--- config.mk ---
export PLATFORM = ihp-sg13g2
export DESIGN_NAME = mips_muldiv_unit_flat
export DESIGN_NICKNAME = d
export VERILOG_FILES = /design/src/rtl/mips_muldiv_unit_if.sv /design/src/rtl/mips_muldiv_unit.sv /design/src/flat_wrapper.sv
export SDC_FILE = /design/constraint.sdc
export NUM_CORES = 1
export LEC_CHECK = 0
export ABC_AREA = 1
export BUFFER_PORTS_ARGS = -buffer_cell sg13g2_buf_2
export CAP_MARGIN = 30
export CORE_MARGIN = 35
export CORE_UTILIZATION = 55
export CTS_CLUSTER_SIZE = 8
export DETAILED_ROUTE_END_ITERATION = 10
export PLACE_DENSITY = 0.79
export REMOVE_ABC_BUFFERS = 1
export SYNTH_ARGS = -nofsm -noshare
export SYNTH_HDL_FRONTEND = slang
export SYNTH_SLANG_ARGS = --single-unit
export TNS_END_PERCENT = 30
--- constraint.sdc ---
create_clock -name clk -period 4.5 [get_ports clk]
set_input_delay 0.9 -clock clk [delete_from_list [all_inputs] [get_ports clk]]
set_output_delay 0.9 -clock clk [all_outputs]
set_load 0.005 [all_outputs]
--- src/rtl/mips_muldiv_unit_if.sv ---
// Pipeline-side bundle for the iterative multiply/divide unit.
// The master drives requests and mthi/mtlo writes; the slave returns status and HI/LO.
interface mips_muldiv_unit_if #(parameter int WIDTH = 32);
  logic             start;
  logic [1:0]       op;
  logic [WIDTH-1:0] src_a;
  logic [WIDTH-1:0] src_b;
  logic             flush;
  logic             hi_we;
  logic             lo_we;
  logic [WIDTH-1:0] wdata;
  logic             busy;
  logic             done;
  logic [WIDTH-1:0] hi;
  logic [WIDTH-1:0] lo;

  modport master (
    output start, op, src_a, src_b, flush, hi_we, lo_we, wdata,
    input  busy, done, hi, lo
  );

  modport slave (
    input  start, op, src_a, src_b, flush, hi_we, lo_we, wdata,
    output busy, done, hi, lo
  );
endinterface

--- src/rtl/mips_muldiv_unit.sv ---
// Iterative radix-2 MIPS mult/multu/div/divu unit with HI/LO registers.
// Operands are reduced to magnitudes on accept; signs are reapplied in FIN.
module mips_muldiv_unit #(
  parameter int WIDTH = 32
) (
  input  logic               clk,
  input  logic               reset,
  mips_muldiv_unit_if.slave  bus
);
  localparam int CW = $clog2(WIDTH) + 1;

  typedef enum logic [1:0] {S_IDLE, S_CALC, S_FIN} state_t;

  state_t             r_state, w_next;
  logic [CW-1:0]      r_cnt;
  logic [1:0]         r_op;
  logic [WIDTH-1:0]   r_a, r_b;
  logic               r_neg_q, r_neg_r;
  logic [2*WIDTH-1:0] r_acc;
  logic [WIDTH-1:0]   r_hi, r_lo;
  logic               r_done;

  logic               w_accept, w_last, w_wr_ok;
  logic               w_sa, w_sb;
  logic [WIDTH-1:0]   w_abs_a, w_abs_b;
  logic [WIDTH:0]     w_madd;
  logic [2*WIDTH-1:0] w_mstep, w_dstep, w_prod;
  logic [WIDTH:0]     w_rsh, w_sub;
  logic               w_qbit;
  logic [WIDTH-1:0]   w_quo, w_rem;

  assign w_accept = (r_state == S_IDLE) && bus.start && !bus.flush;
  assign w_wr_ok  = (r_state == S_IDLE) && !w_accept;
  assign w_last   = (r_cnt == CW'(WIDTH - 1));

  // op[0]=1 selects the unsigned variants
  assign w_sa    = ~bus.op[0] & bus.src_a[WIDTH-1];
  assign w_sb    = ~bus.op[0] & bus.src_b[WIDTH-1];
  assign w_abs_a = w_sa ? -bus.src_a : bus.src_a;
  assign w_abs_b = w_sb ? -bus.src_b : bus.src_b;

  // Shift-add: acc = {partial product, remaining multiplier bits}
  assign w_madd  = {1'b0, r_acc[2*WIDTH-1:WIDTH]} + (r_acc[0] ? {1'b0, r_a} : '0);
  assign w_mstep = {w_madd, r_acc[WIDTH-1:1]};

  // Restoring divide: acc = {remainder, dividend/quotient}. A set top bit of
  // the shifted remainder means it already exceeds any WIDTH-bit divisor.
  assign w_rsh   = r_acc[2*WIDTH-1:WIDTH-1];
  assign w_sub   = {1'b0, w_rsh[WIDTH-1:0]} - {1'b0, r_b};
  assign w_qbit  = w_rsh[WIDTH] | ~w_sub[WIDTH];
  assign w_dstep = {(w_qbit ? w_sub[WIDTH-1:0] : w_rsh[WIDTH-1:0]),
                    r_acc[WIDTH-2:0], w_qbit};

  // Sign fix. Divide-by-zero leaves remainder = |a|, which the dividend-sign
  // fix turns back into a; overflow (MIN/-1) falls out of the magnitude path.
  assign w_prod = r_neg_q ? -r_acc : r_acc;
  assign w_quo  = (r_b == '0) ? '1 :
                  (r_neg_q ? -r_acc[WIDTH-1:0] : r_acc[WIDTH-1:0]);
  assign w_rem  = r_neg_r ? -r_acc[2*WIDTH-1:WIDTH] : r_acc[2*WIDTH-1:WIDTH];

  always_ff @(posedge clk or posedge reset) begin
    if (reset) r_state <= S_IDLE;
    else       r_state <= w_next;
  end

  always_comb begin
    w_next = r_state;
    if (bus.flush) begin
      w_next = S_IDLE;
    end else begin
      case (r_state)
        S_IDLE:  if (bus.start) w_next = S_CALC;
        S_CALC:  if (w_last)    w_next = S_FIN;
        S_FIN:   w_next = S_IDLE;
        default: w_next = S_IDLE;
      endcase
    end
  end

  always_ff @(posedge clk or posedge reset) begin
    if (reset) begin
      r_cnt   <= '0;
      r_op    <= '0;
      r_a     <= '0;
      r_b     <= '0;
      r_neg_q <= 1'b0;
      r_neg_r <= 1'b0;
      r_acc   <= '0;
      r_hi    <= '0;
      r_lo    <= '0;
      r_done  <= 1'b0;
    end else begin
      r_done <= 1'b0;
      if (w_accept) begin
        r_op    <= bus.op;
        r_a     <= w_abs_a;
        r_b     <= w_abs_b;
        r_neg_q <= w_sa ^ w_sb;
        r_neg_r <= w_sa;
        r_cnt   <= '0;
        r_acc   <= bus.op[1] ? {{WIDTH{1'b0}}, w_abs_a} : {{WIDTH{1'b0}}, w_abs_b};
      end
      if (w_wr_ok && bus.hi_we) r_hi <= bus.wdata;
      if (w_wr_ok && bus.lo_we) r_lo <= bus.wdata;
      if (r_state == S_CALC && !bus.flush) begin
        r_acc <= r_op[1] ? w_dstep : w_mstep;
        r_cnt <= r_cnt + CW'(1);
      end
      if (r_state == S_FIN && !bus.flush) begin
        r_hi   <= r_op[1] ? w_rem : w_prod[2*WIDTH-1:WIDTH];
        r_lo   <= r_op[1] ? w_quo : w_prod[WIDTH-1:0];
        r_done <= 1'b1;
      end
    end
  end

  assign bus.busy = (r_state != S_IDLE);
  assign bus.done = r_done;
  assign bus.hi   = r_hi;
  assign bus.lo   = r_lo;
endmodule

--- src/flat_wrapper.sv ---
// flat-port wrapper written by rule: the top's interface ports become plain ports
module mips_muldiv_unit_flat 
#(
  parameter int WIDTH = 32
)
  (clk, reset, bus_start, bus_op, bus_src_a, bus_src_b, bus_flush, bus_hi_we, bus_lo_we, bus_wdata, bus_busy, bus_done, bus_hi, bus_lo);
  mips_muldiv_unit_if #(.WIDTH(WIDTH)) bus_i ();
  input  logic clk;
  input  logic reset;
  input wire logic [$bits(bus_i.start)-1:0] bus_start;
  input wire logic [$bits(bus_i.op)-1:0] bus_op;
  input wire logic [$bits(bus_i.src_a)-1:0] bus_src_a;
  input wire logic [$bits(bus_i.src_b)-1:0] bus_src_b;
  input wire logic [$bits(bus_i.flush)-1:0] bus_flush;
  input wire logic [$bits(bus_i.hi_we)-1:0] bus_hi_we;
  input wire logic [$bits(bus_i.lo_we)-1:0] bus_lo_we;
  input wire logic [$bits(bus_i.wdata)-1:0] bus_wdata;
  output wire logic [$bits(bus_i.busy)-1:0] bus_busy;
  output wire logic [$bits(bus_i.done)-1:0] bus_done;
  output wire logic [$bits(bus_i.hi)-1:0] bus_hi;
  output wire logic [$bits(bus_i.lo)-1:0] bus_lo;
  assign bus_i.start = bus_start;
  assign bus_i.op = bus_op;
  assign bus_i.src_a = bus_src_a;
  assign bus_i.src_b = bus_src_b;
  assign bus_i.flush = bus_flush;
  assign bus_i.hi_we = bus_hi_we;
  assign bus_i.lo_we = bus_lo_we;
  assign bus_i.wdata = bus_wdata;
  assign bus_busy = bus_i.busy;
  assign bus_done = bus_i.done;
  assign bus_hi = bus_i.hi;
  assign bus_lo = bus_i.lo;
  mips_muldiv_unit #(.WIDTH(WIDTH)) u_core (.clk(clk), .reset(reset), .bus(bus_i));
endmodule
==> out/qor.txt, run 1 <==
antenna violations before repair - 0
R2R cell count - 42
GRT Util Overall - 0.111
clock skew - 0.0145 ns
Static Leak - 1300 nW
most frequent cells in the layout - nand2_1 (388), a21oi_1 (240), nor2_1 (225), inv_1 (208), o21ai_1 (207)
Metal2 WL - 34,800 um
final WL - 75,300 um
power share of the clock group - 0.199
std cell rows - 58
part of the power in registers - 0.436
area of placed instances - 0.0293 mm^2
simple-gate share of the synthesized area - 0.321
worst min path class - flop to flop
Worst Hold Depth - 1
critical path's slowest cell - nor2b_1
vias in the first global route - 15,693
Max VDD drop - 7.43 mV
vias post-DR - 16,454
Avg Inst Size Synth - 12.2 um^2
total core area - 0.0491 mm^2
Slew Limit Fails - 0
Synth Flop Type - dfrbpq_1
Worst setup EP type - flop
Max Fanout on Critical Path - 3
Pwr Total - 7.73 mW
largest net degree at the start of global routing - 9
Hold WS - 0.286 ns
first-pass GRT wire length - 112,000 um
Max Cap Viol - 0
Max Fclk - 239 MHz
status - finished clean
final hold vios - 0
commonest non-fill, non-tap cell in the layout - nand2_1
share of cells above drive strength 1 - 0.104
Residual DRC - 0
critical path arrival - 4.36 ns
GPL Wtd Cong - 0.563
Tap Count - 0
Initial Util - 0.564
cell seen most often among critical-path stages - nand2b_1
DRT antenna net count - 0
yosys warns - 1
final period utilization - 0.931
TritonCTS Buffers - 31
final instance area - 0.0309 mm^2
clk root buf - buf_8
hpwl dp - 62,500 um
nets - 2,608
critical path's largest stage delay - 0.17 ns
synth unique cells - 35
cell area power density - 250 mW/mm^2
drt first-iter violations - 1,055
routed wl Metal3 - 35,900 um
hold-fix buffers at CTS - 0
Final Non-Filler Cells - 2,505
synthesized area - 0.0277 mm^2
I/O Buffers - 169
Int Pwr - 5.04 mW
Setup Viol. Count Final - 0
measured slew at the worst slew-check pin - 0.815 ns
Clock Sinks - 204
combinational family with the most area after synthesis - simple AND/OR/NAND/NOR gates
Longest Clk Path Bufs - 3
antenna cells - 0
Metal4 wire length - 4500 um
WL/cell - 30.1 um
Syn-to-layout area delta - 11.5%
post-synthesis sequential area ratio - 0.361
Setup crit start kind - primary input
Vias/cell - 6.57
Hold Startpoint - u_core.r_cnt[5]
TritonRoute pass-1 iters - 5
max-fanout violation count - 0
Die ar. - 0.0867 mm^2
clock transition at the registers of the reported paths - 0.03 ns
multiplexer share of the synthesized area - 0.00131
WHS Endpoint - u_core.r_state[1]
start of the worst register-to-register path - u_core.r_acc[3]
TritonCTS clock tree - done
Sw Ratio - 0.348
grt ovf - 0
minimum clock period - 4.19 ns
die width - 294 um
Post-Synthesis Cells - 2,274
Clk Latency, worst-skew pair - 0.31 ns
reg-to-reg setup timing slack - 0.33 ns
H-tree levels - 2
placed insts - 2,453
Die Height - 294 um
I/O Pins - 170
Max-slew headroom - 0.675
R2R Path End - u_core.bus.hi[26]
Compound-Gate Fraction of Synth Area - 0.178
Switch Pwr - 2.69 mW
Worst EP required - 4.67 ns
Seq cells post-synth - 204
xor and xnor area share after synthesis - 0.0498
type of the worst setup path - primary input to flop
Comb pwr share - 0.365
==> area by class of cell <==
cell class	instances	area [um^2]
clock buffer	33	1390
clock inverter	1	10.9
timing repair buffer	366	2990
multi-input combinational	1686	15300
inverter	215	1220
sequential	204	10000
fill	2692	18300
==> worst max-delay path, delay by kind of cell <==
kind	cells	cell delay, ns
compound gates	2	0.12
buf+inv	4	0.29
xor+xnor	1	0.12
simple gates	25	2.93
==> cells in the mapped netlist (9+ instances only) <==
cell type  number  area (um^2)
nor3_1         56          508
dfrbpq_1      204         9990
buf_1         165         1200
nand4_1        12          131
nand3b_1       42          533
xor2_1         24          348
xnor2_1        71         1030
nand3_1       155         1410
nor4_1          9         98.0
nand2b_1       53          481
o21ai_1       207         1880
nor2b_1        84          762
nor2_1        227         1650
a22oi_1        29          315
inv_1         208         1130
nand2_1       388         2820
nor2_2         13          142
a21oi_1       242         2200
nand2_2        17          185
a21o_1         16          203
a221oi_1       20          290
==> power by group through the flow <==
stage	Sequential, mW	Clock, mW	Combinational, mW
2_1_floorplan	3.32	0	1.87
3_3_place_gp	3.36	0	2.62
3_5_place_dp	3.37	0	2.71
4_1_cts	3.36	1.53	2.72
5_1_grt	3.41	1.59	3.12
6_report	3.37	1.54	2.82
==> through the flow <==
stage / TNS (ns) / setup slack, ns / utilization
after CTS: 0 / 0.184 / 0.624
after detailed placement: -0.247 / -0.133 / 0.596
after global routing: -0.118 / -0.0556 / 0.628
after floorplan: -32.62 / -0.519 / -
final: 0 / 0.310 / 0.628
after global placement: 0 / 0.00115 / 0.596
==> metal layers <==
layer,share of wire,vias up,GRT usage
Metal1,-,8073,-
Metal2,0.46,7633,0.255
Metal3,0.48,738,0.190
Metal5,0.0014,-,0
Metal4,0.060,10,0.00310
==> timing repair <==
item / in CTS / in global routing
setup endpoints to repair: 0 / 50
setup buffers: 0 / 18
gates resized for setup: 0 / 11
==> worst max-delay path by stage <==
| stage | slack, ns | endpoint | from | cells past startpoint |
|---|---|---|---|---|
| after floorplan | -0.52 | u_core.r_cnt[3] | bus_flush | 5 |
| after global placement | 0.001 | u_core.r_acc[30] | bus_src_a[1] | 31 |
| after detailed placement | -0.13 | u_core.r_acc[30] | bus_src_a[1] | 31 |
| after CTS | 0.18 | u_core.r_acc[30] | bus_src_a[1] | 31 |
| after global routing | -0.06 | u_core.r_acc[30] | bus_src_a[0] | 32 |
| final | 0.31 | u_core.r_acc[30] | bus_src_a[0] | 32 |
==> kinds of logic after synthesis <==
group | count (synthesis)
and+or+nand+nor | 1072
xor gates and xnor gates | 95
buffers and inverters | 384
DFF | 204
AOI/OAI and AO/OA | 517
muxes | 2
==> registers in the layout, indices dropped and copies added (netlist names) <==
register / cells
u_core.bus.done: 1
u_core.r_acc: 64
u_core.r_neg_r: 1
u_core.r_neg_q: 1
u_core.r_a: 32
u_core.r_state: 2
u_core.r_cnt: 6
u_core.r_b: 32
u_core.bus.lo: 32
u_core.bus.hi: 32
u_core.r_op: 1
(Power assumes the default switching activity.)
==> run 2: changes to the inputs <==
- CORE_ASPECT_RATIO: not set -> 2
==> out/qor.txt, run 2 (synthesis results as in run 1) <==
Clk Latency, worst-skew pair - 0.25 ns
Metal4 wire length - 9660 um
grt ovf - 0
TritonCTS clock tree - done
hpwl dp - 65,300 um
clock transition at the registers of the reported paths - 0.03 ns
area of placed instances - 0.0294 mm^2
most frequent cells in the layout - nand2_1 (386), a21oi_1 (242), nor2_1 (223), buf_1 (212), inv_1 (208)
I/O Buffers - 169
cell area power density - 251 mW/mm^2
Max Fclk - 236 MHz
routed wl Metal3 - 29,100 um
Initial Util - 0.557
nets - 2,631
critical path's slowest cell - dfrbpq_2
Residual DRC - 0
Vias/cell - 6.77
Setup crit start kind - flop
fill count - 2,785
crit path buf inv count - 5
cell seen most often among critical-path stages - nand2_2
Die Height - 387 um
min setup slack post-route - 0.265 ns
Clock Sinks - 204
first-pass GRT wire length - 113,000 um
measured slew at the worst slew-check pin - 0.883 ns
GPL Wtd Cong - 0.581
Top reg by flops - u_core.r_acc
worst min path class - flop to flop
Max Cap Viol - 0
critical path arrival - 4.37 ns
Setup Viol. Count Final - 0
CP delay by family, top - simple AND/OR/NAND/NOR gates
std cell rows - 83
final instance area - 0.0312 mm^2
Die ar. - 0.0886 mm^2
Worst EP required - 4.63 ns
sequential cell area - 0.0100 mm^2
Slew Limit Fails - 0
status - finished clean
vias in the first global route - 15,091
Hold WS - 0.276 ns
reg-to-reg setup timing slack - 0.27 ns
drt first-iter violations - 1,537
Worst setup EP type - flop
commonest non-fill, non-tap cell in the layout - nand2_1
Metal2 WL - 39,400 um
WL/cell - 31.0 um
total core area - 0.0497 mm^2
Max Fanout on Critical Path - 7
die width - 229 um
max-fanout violation count - 0
clk root buf - buf_16
vias post-DR - 17,105
max reg flops - 64
clock skew - 0.00638 ns
minimum clock period - 4.23 ns
area of the multi-input gates - 0.0153 mm^2
GRT Util Overall - 0.113
DRT antenna net count - 0
pre-CTS setup slack - -0.111 ns
antenna violations before repair - 0
TritonRoute pass-1 iters - 5
Setup TNS Final - 0 ns
Tap Count - 0
Max-slew headroom - 0.648
placed insts - 2,475
largest net degree at the start of global routing - 9
Longest Clk Path Bufs - 3
antenna cells - 0
Syn-to-layout area delta - 12.6%
final hold vios - 0
critical path's largest stage delay - 0.23 ns
Max VDD drop - 9.02 mV
I/O Pins - 170
TritonCTS Buffers - 31
final period utilization - 0.941
share of cells above drive strength 1 - 0.107
type of the worst setup path - flop to flop
final WL - 78,300 um
Static Leak - 1310 nW
Final Non-Filler Cells - 2,528
H-tree levels - 2
Pwr Total - 7.84 mW
hold-fix buffers at CTS - 0
final design utilization - 0.627
-- run 2: final timing paths --
path / start / to / cells after the start
min in group asynchronous: reset / u_core.r_cnt[5] / 2
max in group asynchronous: reset / u_core.bus.hi[17] / 6
min reg2reg: u_core.r_cnt[5] / u_core.r_state[1] / 1
max reg2reg: u_core.r_acc[0] / u_core.bus.hi[28] / 42
max: u_core.r_acc[0] / u_core.bus.hi[28] / 42
min: u_core.r_cnt[5] / u_core.r_state[1] / 1
-- run 2: metal layers --
layer / share of wire / GRT usage
Metal2: 0.50 / 0.309
Metal5: 0.0012 / 0
Metal4: 0.12 / 0.0146
Metal3: 0.37 / 0.146
-- run 2: area by class of cell --
cell class / count / share of cell area
Multi-Input combinational cell: 1686 / 0.491
Sequential cell: 204 / 0.321
Clock inverter: 1 / 0.000349
Inverter: 215 / 0.0390
Timing Repair Buffer: 389 / 0.101
Clock buffer: 33 / 0.0480
-- run 2: where the power goes --
part,total (mW),switching (mW),internal [mW]
Combinational,2.85,1.82,1.03
Sequential,3.36,0.318,3.04
Clock,1.64,0.570,1.07
Total,7.84,2.71,5.13
-- run 2: timing repair --
item,in CTS,in global routing
gates resized for setup,0,19
setup endpoints to repair,0,58
setup buffers,0,19
==> run 3: changes to the inputs <==
==> constraint.sdc (replaced) <==
create_clock -name clk -period 4.5 [get_ports clk]
set_input_delay 0.225 -clock clk [delete_from_list [all_inputs] [get_ports clk]]
set_output_delay 0.225 -clock clk [all_outputs]
set_load 0.005 [all_outputs]
==> out/qor.txt, run 3 (synthesis results as in run 1) <==
Setup Viol. Count Final - 0
type of the worst setup path - flop to flop
final design utilization - 0.620
Hold Startpoint - bus_src_a[31]
final instance area - 0.0308 mm^2
hpwl dp - 65,900 um
TritonCTS clock tree - done
Metal4 wire length - 10,600 um
GRT Util Overall - 0.114
critical path arrival - 4.29 ns
crit path buf inv count - 6
Clk Latency, worst-skew pair - 0.26 ns
final period utilization - 0.926
first-pass GRT wire length - 115,000 um
Slew Limit Fails - 0
R2R Path End - u_core.bus.hi[30]
share of cells above drive strength 1 - 0.101
nets - 2,592
pre-CTS setup slack - 0.340 ns
Worst Hold Depth - 3
H-tree levels - 2
Setup TNS Final - 0 ns
min setup slack post-route - 0.334 ns
start of the worst register-to-register path - u_core.r_acc[1]
Max VDD drop - 7.33 mV
drt first-iter violations - 1,448
most frequent cells in the layout - nand2_1 (388), a21oi_1 (241), nor2_1 (227), inv_1 (208), o21ai_1 (207)
R2R cell count - 41
Tap Count - 0
clock transition at the registers of the reported paths - 0.03 ns
final hold vios - 0
Worst setup EP type - flop
Residual DRC - 0
Die Height - 387 um
Worst EP required - 4.62 ns
Static Leak - 1340 nW
antenna cells - 0
critical path's largest stage delay - 0.24 ns
grt ovf - 0
cell area power density - 254 mW/mm^2
Initial Util - 0.557
max reg flops - 64
max-fanout violation count - 0
fill count - 2,741
antenna violations before repair - 0
routed wl Metal3 - 29,600 um
CP delay by family, top - simple AND/OR/NAND/NOR gates
Longest Clk Path Bufs - 3
Metal2 WL - 38,700 um
worst min path class - primary input to flop
area of placed instances - 0.0293 mm^2
vias post-DR - 17,018
Max Fclk - 240 MHz
vias in the first global route - 15,212
Top reg by flops - u_core.r_acc
total core area - 0.0497 mm^2
Pwr Total - 7.83 mW
final WL - 78,900 um
Max Fanout on Critical Path - 5
die width - 229 um
TritonCTS Buffers - 31
Max-slew headroom - 0.656
std cell rows - 83
measured slew at the worst slew-check pin - 0.863 ns
Die ar. - 0.0886 mm^2
I/O Pins - 170
Setup crit start kind - flop
largest net degree at the start of global routing - 9
GPL Wtd Cong - 0.645
DRT antenna net count - 0
minimum clock period - 4.17 ns
I/O Buffers - 169
Max Cap Viol - 0
clk root buf - buf_16
TritonRoute pass-1 iters - 5
commonest non-fill, non-tap cell in the layout - nand2_1
Vias/cell - 6.84
clock skew - 0.00831 ns
status - finished clean
WHS Endpoint - u_core.r_a[31]
Clock Sinks - 204
WL/cell - 31.7 um
Syn-to-layout area delta - 11.3%
critical path's slowest cell - dfrbpq_1
reg-to-reg setup timing slack - 0.33 ns
==> run 3: power breakdown <==
| part | switching, mW | total, mW | internal [mW] |
|---|---|---|---|
| clock | 0.573 | 1.64 | 1.07 |
| sequential | 0.325 | 3.36 | 3.04 |
| combinational | 1.82 | 2.82 | 1.01 |
==> run 3: how the worst max path moves through the flow <==
stage / end / slack, ns / from / cells after the start
6_report: u_core.bus.hi[30] / 0.33 / u_core.r_acc[1] / 41
5_1_grt: u_core.bus.hi[30] / -0.005 / u_core.r_acc[1] / 42
2_1_floorplan: u_core.r_cnt[3] / 0.16 / bus_flush / 5
3_3_place_gp: u_core.r_acc[31] / 0.38 / bus_src_b[0] / 29
4_1_cts: u_core.bus.hi[30] / 0.33 / u_core.r_acc[1] / 40
3_5_place_dp: u_core.r_acc[30] / 0.34 / bus_src_a[0] / 31
==> run 3: through the flow <==
stage | instances | hold WS [ns]
after global placement | 2452 | 0.266
after CTS | 2486 | 0.160
final | 2489 | 0.193
after floorplan | 2105 | 0.250
after detailed placement | 2452 | 0.266
after global routing | 2489 | 0.151
==> run 3: area by class of cell <==
cell class	instances	area, um^2	area share
Inverter	215	1220	0.0395
Clock buffer	33	1500	0.0486
Sequential cell	204	9990	0.324
Clock inverter	1	10.9	0.000353
Multi-Input combinational cell	1686	15200	0.494
Timing Repair Buffer	350	2860	0.0929
==> run 3: worst min-delay path, stage by stage <==
cell,delay (ns)
buf_2,0.06
nand2_1,0.06
a21oi_1,0.07
==> run 3: layer usage <==
metal	up-vias	part of all wire	track usage
Metal1	8062	-	-
Metal2	7784	0.49	0.306
Metal3	1158	0.38	0.149
Metal4	14	0.13	0.0213
Metal5	-	0.00039	0
==> run 3: timing repair <==
| item | in CTS | in global routing |
|---|---|---|
| setup buffers | 0 | 3 |
| setup endpoints to repair | 0 | 29 |
| hold buffers | 0 | 0 |
| resized for setup | 0 | 4 |
